==> src/rtl/arbiter_pkg.sv <==
// Shared types and default sizing for the round-robin arbiter.
package arbiter_pkg;

  typedef enum logic [1:0] {
    IDLE  = 2'd0,
    GRANT = 2'd1,
    GAP   = 2'd2
  } state_t;

  localparam int unsigned DEF_NUM_REQ  = 4;
  localparam int unsigned DEF_MAX_HOLD = 8;

endpackage

==> src/rtl/rr_pick.sv <==
// Round-robin priority search: first set req bit at or above ptr, wrapping.
module rr_pick
  import arbiter_pkg::*;
#(
  parameter int unsigned NUM_REQ = DEF_NUM_REQ
) (
  input  logic [NUM_REQ-1:0]         req,
  input  logic [$clog2(NUM_REQ)-1:0] ptr,
  output logic [$clog2(NUM_REQ)-1:0] winner,
  output logic                       valid
);

  localparam int unsigned IW = $clog2(NUM_REQ);

  int unsigned idx;

  always_comb begin
    winner = '0;
    valid  = 1'b0;
    idx    = 0;
    for (int unsigned i = 0; i < NUM_REQ; i++) begin
      idx = 32'(ptr) + i;
      if (idx >= NUM_REQ) idx = idx - NUM_REQ;
      if (!valid && req[IW'(idx)]) begin
        valid  = 1'b1;
        winner = IW'(idx);
      end
    end
  end

endmodule

==> src/rtl/rr_arbiter.sv <==
// Round-robin arbiter with per-grant hold limit, release on done/req-drop/timeout,
// and a one-cycle gap between grants.
module rr_arbiter
  import arbiter_pkg::*;
#(
  parameter int unsigned NUM_REQ  = DEF_NUM_REQ,
  parameter int unsigned MAX_HOLD = DEF_MAX_HOLD
) (
  input  logic                       clk,
  input  logic                       rst,
  input  logic [NUM_REQ-1:0]         req,
  input  logic [NUM_REQ-1:0]         done,
  output logic [NUM_REQ-1:0]         gnt,
  output logic [$clog2(NUM_REQ)-1:0] gnt_id,
  output logic                       busy,
  output logic                       timeout
);

  localparam int unsigned IW = $clog2(NUM_REQ);
  localparam int unsigned CW = $clog2(MAX_HOLD + 1);

  state_t          state;
  logic [IW-1:0]   ptr;
  logic [CW-1:0]   cnt;
  logic [IW-1:0]   pick_id_c;
  logic            pick_valid_c;
  logic [CW-1:0]   cnt_inc_c;
  logic            done_hit_c;
  logic            req_drop_c;
  logic            cnt_hit_c;

  rr_pick #(.NUM_REQ(NUM_REQ)) u_pick (
    .req    (req),
    .ptr    (ptr),
    .winner (pick_id_c),
    .valid  (pick_valid_c)
  );

  // Release causes for the current grantee; the counter only counts while granted.
  always_comb begin
    cnt_inc_c  = cnt + CW'(1);
    done_hit_c = done[gnt_id];
    req_drop_c = !req[gnt_id];
    cnt_hit_c  = (cnt_inc_c == CW'(MAX_HOLD));
  end

  always_ff @(posedge clk or posedge rst) begin
    if (rst) begin
      state   <= IDLE;
      ptr     <= '0;
      cnt     <= '0;
      gnt     <= '0;
      gnt_id  <= '0;
      busy    <= 1'b0;
      timeout <= 1'b0;
    end else begin
      timeout <= 1'b0;
      case (state)
        IDLE: begin
          if (pick_valid_c) begin
            state  <= GRANT;
            gnt    <= NUM_REQ'(1) << pick_id_c;
            gnt_id <= pick_id_c;
            busy   <= 1'b1;
            cnt    <= '0;
            ptr    <= (pick_id_c == IW'(NUM_REQ - 1)) ? '0 : pick_id_c + IW'(1);
          end
        end
        GRANT: begin
          cnt <= (cnt == CW'(MAX_HOLD)) ? cnt : cnt_inc_c;
          if (done_hit_c || req_drop_c || cnt_hit_c) begin
            state   <= GAP;
            gnt     <= '0;
            busy    <= 1'b0;
            // An explicit release in the same cycle as expiry is not a timeout.
            timeout <= cnt_hit_c && !done_hit_c && !req_drop_c;
          end
        end
        GAP:     state <= IDLE;
        default: state <= IDLE;
      endcase
    end
  end

  

  

  

  

  

  

  

  

endmodule

==> config.mk <==
export PLATFORM = ihp-sg13g2
export DESIGN_NAME = rr_arbiter
export DESIGN_NICKNAME = d
export VERILOG_FILES = /design/src/rtl/arbiter_pkg.sv /design/src/rtl/rr_pick.sv /design/src/rtl/rr_arbiter.sv
export SDC_FILE = /design/constraint.sdc
export NUM_CORES = 1
export LEC_CHECK = 0
export BUFFER_PORTS_ARGS = -buffer_cell sg13g2_buf_4
export CORE_AREA = 25 25 88 91
export DETAILED_ROUTE_END_ITERATION = 12
export DIE_AREA = 0 0 113 116
export PLACE_DENSITY = 0.58
export SLEW_MARGIN = 10
export SYNTH_ARGS = -nofsm -noshare
export SYNTH_HDL_FRONTEND = slang
export SYNTH_SLANG_ARGS = --single-unit
==> constraint.sdc <==
create_clock -name clk -period 1.77 [get_ports clk]
set_clock_uncertainty 0.1 [all_clocks]
set_input_delay 0.4425 -clock clk [delete_from_list [all_inputs] [get_ports clk]]
set_output_delay 0.4425 -clock clk [all_outputs]
set_load 0.02 [all_outputs]
; After elaboration in Yosys (flattened, before gate mapping)
; Index checks and enable logic that the tools add are counted.
[totals]
register_bits = 16
latchBits = 0
ramBits = 0
romBits = 0
in_bits = 10
out_inout_bits = 8
word_cells = 90
mem_count = 0
[op_classes]
n_addsub = 9
multipliers = 0
n_div = 0
order_cmp = 9
n_eq_ne = 7
n_shift = 1
mux = 39
bitwise = 0
n_reduce_logical = 18
[ops]
columns = cell, n
row1 = 2-to-1 mux 2 bit, 11
row2 = 2-to-1 mux 4 bit, 4
row3 = case mux 4 bit (2 select lines), 2
row4 = less-than comparator 2 x 3 -> 1 bit (second input constant), 5
row5 = 2-to-1 mux 1 bit, 14
row6 = binary-select mux 1 bit (select 2 bit), 6
row7 = >= comparator 3 bit (second input constant), 3
row8 = equality test 4 bit (second input constant), 2
row9 = subtractor 2 x 1 -> 2 bit (second input constant), 4
row10 = adder 2 x 2 -> 3 bit (second input constant), 2
row11 = inequality test 2 bit (second input constant), 3
row12 = AND reduction 3 bit, 2
row13 = logical AND 1 bit, 5
row14 = logical NOT 1 bit, 5
row15 = adder 4 x 1 -> 4 bit (second input constant), 1
row16 = case mux 2 bit (2 select lines), 1
row17 = AND reduction 2 bit, 2
row18 = << shifter 1 x 2 -> 4 bit (first input constant), 1
row19 = adder 2 x 1 -> 3 bit (second input constant), 1
row20 = >= comparator 2 x 3 -> 1 bit (second input constant), 1
row21 = adder 2 x 1 -> 2 bit (second input constant), 1
row22 = equality test 2 x 1 -> 1 bit (second input constant), 1
row23 = equality test 2 bit (second input constant), 1
row24 = logical NOT 2 bit, 1
row25 = other kinds (3), 4

; Logic depth before layout (Yosys ltp)
[logic_depth]
word_depth = 17
ltp_mapped = 5
mapped_depth_nobuf = 5

; Hierarchy
; From an unflattened synthesis, not the netlist that was laid out.
[hier_totals]
hier_cells = 91
hier_area_um2 = 1525.8
[modules_own_cells]
columns = mod, instances, cells_per_inst, area_each_um2
row1 = rr_arbiter, 1, 77, 1389.7
row2 = rr_pick, 1, 14, 136.1

; Worst setup path after synthesis
; OpenSTA, ideal clock, no wires.
[synth_path]
path_kind = in2reg
start = in req[3]
end = reg ptr[1]
setup_time_ps = 121
arrival_time_ps = 988
slack_ps = 560
cell_stages = 5
path_buffers = 1
cell_sequence = nor4_2 > or3_1 > buf_4 > nor3_1 > or3_1
[synth_via]
elab_chain_cells = 14
[synth_lines]
columns = item, line_no
row1 = from (decl), rr_arbiter.sv:11  ; input logic [NUM_REQ-1:0] req,
row2 = binary-select mux 1 bit (select 2 bit), rr_pick.sv:24  ; if (!valid && req[IW'(idx)]) begin
row3 = 2-to-1 mux 1 bit (not written as such), rr_pick.sv:24
row4 = 2-to-1 mux 1 bit, rr_pick.sv:24
row5 = logical NOT 1 bit, rr_pick.sv:24
row6 = logical AND 1 bit, rr_pick.sv:24
row7 = 2-to-1 mux 1 bit, rr_pick.sv:24
row8 = logical NOT 1 bit, rr_pick.sv:24
row9 = logical AND 1 bit, rr_pick.sv:24
row10 = 2-to-1 mux 1 bit, rr_pick.sv:24
row11 = logical NOT 1 bit, rr_pick.sv:24
row12 = logical AND 1 bit, rr_pick.sv:24
row13 = 2-to-1 mux 2 bit, rr_pick.sv:24
row14 = adder 2 x 1 -> 2 bit / equality test 2 bit (equally long branches), rr_arbiter.sv:66  ; ptr <= (pick_id_c == IW'(NUM_REQ - 1)) ? '0 : pick_id_c + IW'(1);
row15 = 2-to-1 mux 2 bit, rr_arbiter.sv:66
row16 = to (signal assigned), rr_arbiter.sv:66
row17 = to (decl), rr_arbiter.sv:23  ; logic [IW-1:0] ptr;
; Several ways; a longest one is shown, not always the timed one. The select of a mux whose other input is x is not followed.
; A chain may end at the register's enable or synchronous reset.

; Final worst setup path
[layout_path]
start = in req[1]
end = reg ptr[1]
; The elaborated chain is that of the path after synthesis.

==> results summary <==
The worst endpoint data arrival time came out at between 1 and 1.5 ns. The critical path is of the primary input to flip-flop type. Ranked by total cell area, the synthesized netlist is headed by sg13g2_dfrbpq_1 53%, sg13g2_a21o_1 4.3%, sg13g2_nor2b_1 4.3%, sg13g2_o21ai_1 4.3%, sg13g2_nand2_1 3.5%. The count of antenna diodes in the layout came out at 0. Setup repair after global routing left no endpoint under its margin. The full die area is between 10000 and 15000 um^2.

After global routing the overflow that remains totals 0. The average instance in the mapped netlist occupies around 18 um^2. The placer's final routability congestion estimate is 0.470. The aggregate routed wire length came out at ~2600 um. From synthesis to final layout, the design area changed by 20.8%. The die is roughly 110 um wide. The H-tree depth is 2. The max-fanout violation count came out at 0. The DRC violations left came out at 0. The worst-path maximum fanout is 7. No sink is reached through more buffers than the 2 on the longest clock path. The clock reaches the later pin of the worst-skew pair after 0.18 ns. The synthesized design contains 16 register bits. The power density over the cells is between 700 and 800 nW/um^2. The first-pass GRT wire length came out at 4310 um. The routed wirelength normalized by instance count came out at 24.7 um.

The post-synthesis cell area is 1470 um^2. The number of instances in the synthesized netlist came out at just over 80. Measured along the y axis, the die boundary spans ~120 um. TritonCTS built the clock tree. Summing the areas of all compound-gate instances in the mapped netlist gives 12.7% of the synthesized area.

The final layout net count came out at between 100 and 150. The total of endpoints with negative setup slack in the final report is 0. The number of I/O port buffers came out at 17. The buffer type at the clock tree root is sg13g2_buf_2.

For this run, the detailed router's first-pass iteration total came to 4. The dominant cell type by area after synthesis is sg13g2_dfrbpq_1. The initial core utilization is between 30% and 40%. The share of synthesized area occupied by flip-flops and latches is a little over half. The portion of synthesized cell area occupied by the leading cell type is between 50% and 60%. The analysis attributes to net switching a power of 0.368 mW. The number of unique standard cell types used by synthesis is 23. STA classifies the critical path startpoint as a primary input. The total negative setup slack is 0 ns. The tap cell count came out at 0. The total Metal3 wirelength after detailed routing is 926 um. The final cell utilization of the core came out at 44.3%. The total clock buffers created by CTS came out at 5.

The clock net sink count came out at 16. The via density per instance came out at approximately 5.8. The remaining max-slew budget at the tightest pin is 90.9%. The placeable core region is approximately 4000 um^2. After clock tree synthesis, the clock-pin slew on the worst setup and hold paths is about 0.050 ns.

The number of pins with negative max-slew slack in the final report is 0. For this block, the initial DRC count from the detailed router was between 40 and 50. The half-perimeter wire length after detailed placement is around 2100 um. After layout, the worst path uses approximately two thirds of the clock period. The detailed router used layers up to and including Metal4. The fmax came out at 824 MHz. The number of resized instances in the post-cts repair step came out at 0. The post-synthesis share of cell area spent on and, or, nand and nor gates came out at about 26%. The worst hold-check path type is flip-flop to flip-flop. Counting I/O delays and the setup requirement, the final critical path takes around 1.2 ns. The multiplexer share of the synthesized area is 3.82%.

The number of placement rows is 17. The required time at the endpoint of the critical path came out at ~1.7 ns. The cts-stage hold buffer count is 0. Across the VDD grid, the largest voltage drop is between 0.004 and 0.005 V. The synthesized netlist net count is 92.

The maximum number of pins on one net before global-route repair is 9. In this run, the combinational gates consume roughly a third of the power. The max-capacitance violation count came out at 0. The pin slew with the least headroom to its limit is 0.229 ns. The internal power summed over all cells is between 0.9 and 1 mW. Per report_power, the clock group accounts for 9.9% of the total. For this block, wires on Metal2 add up to between 1500 and 2000 um. The post-route netlist has about a quarter of its cells at a drive strength greater than 1. STA classifies the critical path endpoint as a flip-flop. The number of I/O pins came out at 18. Sequential cells account for between 50% and 60% of the total power. The post-CTS setup buffer count came out at 0. The run finished with clean final reports. The share of total power consumed by net switching came out at 27.4%. The count of final hold-check violations is 0.

The initial antenna violation count came out at 0. In the detailed route, the total length drawn on Metal4 is roughly 15 um. Detailed routing inserted a total of slightly above 600 vias. Global routing consumed, over all layers together, under 10% of the routing resources. The via count of the first global-routing pass is about 650.

For this run, the number of Yosys warnings is 1. The leakage power of the design came out at ~150 nW. The antenna violation net count after detailed routing came out at 0.

The post-synthesis xor/xnor area fraction is roughly 2.0%. The main combinational cell family by area after synthesis is simple AND/OR/NAND/NOR gates.
## flip-flops by register name, indices dropped and copies added (netlist names)
name,flops
timeout,1
ptr,2
gnt_id,2
busy,1
cnt,4
state,2
gnt,4
## final timing paths
| check | from | end | slack, ns | cells after the start |
|---|---|---|---|---|
| max | req[1] | ptr[1] | 0.56 | 6 |
| min in group asynchronous | rst | busy | 0.38 | 2 |
| min reg2reg | gnt[1] | gnt[1] | 0.22 | 1 |
| max in group asynchronous | rst | cnt[3] | 0.90 | 3 |
| max reg2reg | ptr[1] | ptr[1] | 0.70 | 5 |
| min | gnt[1] | gnt[1] | 0.22 | 1 |
## per-stage QoR
| step | cell area (um^2) | power [mW] | hold slack, ns | worst slack, ns | instances |
|---|---|---|---|---|---|
| 3_3_place_gp | 1730 | 1.22 | 0.201 | 0.374 | 102 |
| 6_report | 1780 | 1.34 | 0.216 | 0.556 | 107 |
| 2_1_floorplan | 1470 | 1.06 | 0.192 | 0.560 | 82 |
| 5_1_grt | 1780 | 1.43 | 0.226 | 0.465 | 107 |
| 3_5_place_dp | 1730 | 1.23 | 0.204 | 0.355 | 102 |
| 4_1_cts | 1780 | 1.36 | 0.220 | 0.547 | 107 |
## power by group through the flow
stage,sequential (mW),combinational (mW),clock [mW]
final,0.756,0.453,0.134
after detailed placement,0.769,0.457,0
after floorplan,0.780,0.279,0
after CTS,0.761,0.463,0.138
after global routing,0.771,0.504,0.152
after global placement,0.766,0.458,0
## final cells by class
| type | instances | area [um^2] |
|---|---|---|
| clock buffers | 5 | 45.4 |
| repair buffers | 21 | 276 |
| flip-flops and latches | 16 | 784 |
| fillers | 258 | 2230 |
| multi-input cells | 61 | 651 |
| inverters | 4 | 21.8 |
## cell usage in the layout (no fill, tap or decap), drive strengths merged
cell type,Yosys,final
nand3,3,3
a21oi,5,5
nor2,3,3
nor2b,8,8
or3,2,2
nand2,7,7
xor2,2,2
o21ai,7,7
buf,1,26
or2,1,1
mux4,1,1
a221oi,1,1
dfrbpq,16,16
inv,4,4
mux2,1,1
a21o,5,5
nor4,2,2
nand2b,4,4
nor3,3,3
and2,6,6
## Yosys cell counts
master	instances
sg13g2_nand2b_1	3
sg13g2_nand3_1	3
sg13g2_a221oi_1	1
sg13g2_nand2_1	7
sg13g2_and2_1	5
sg13g2_nor2b_1	7
sg13g2_nor4_2	2
sg13g2_or3_1	2
sg13g2_or2_1	1
sg13g2_inv_1	4
sg13g2_nor2_1	3
sg13g2_nand2b_2	1
sg13g2_a21oi_1	5
sg13g2_a21o_1	5
sg13g2_and2_2	1
sg13g2_dfrbpq_1	16
sg13g2_nor2b_2	1
sg13g2_mux4_1	1
sg13g2_buf_4	1
sg13g2_mux2_1	1
sg13g2_nor3_1	3
sg13g2_o21ai_1	7
sg13g2_xor2_1	2
## logic make-up (layout without fill, tap and decap cells)
family | Yosys count | count (layout)
simple gates | 39 | 39
compound gates | 18 | 18
flops | 16 | 16
buf+inv | 5 | 30
xor+xnor | 2 | 2
mux | 2 | 2
## worst max-delay path, cell delays in order
cell and delay [ns]:
sg13g2_buf_4 0.08, sg13g2_nor4_2 0.04, sg13g2_or3_1 0.17, sg13g2_buf_1 0.14
sg13g2_nor3_1 0.18, sg13g2_or3_1 0.13
## routing by layer
layer | track usage (%) | up-vias
Metal1 | - | 346
Metal2 | 8.68 | 273
Metal3 | 4.03 | 4
Metal4 | 0 | 0
Metal5 | 0 | -
Power figures use the tool's default switching activity.
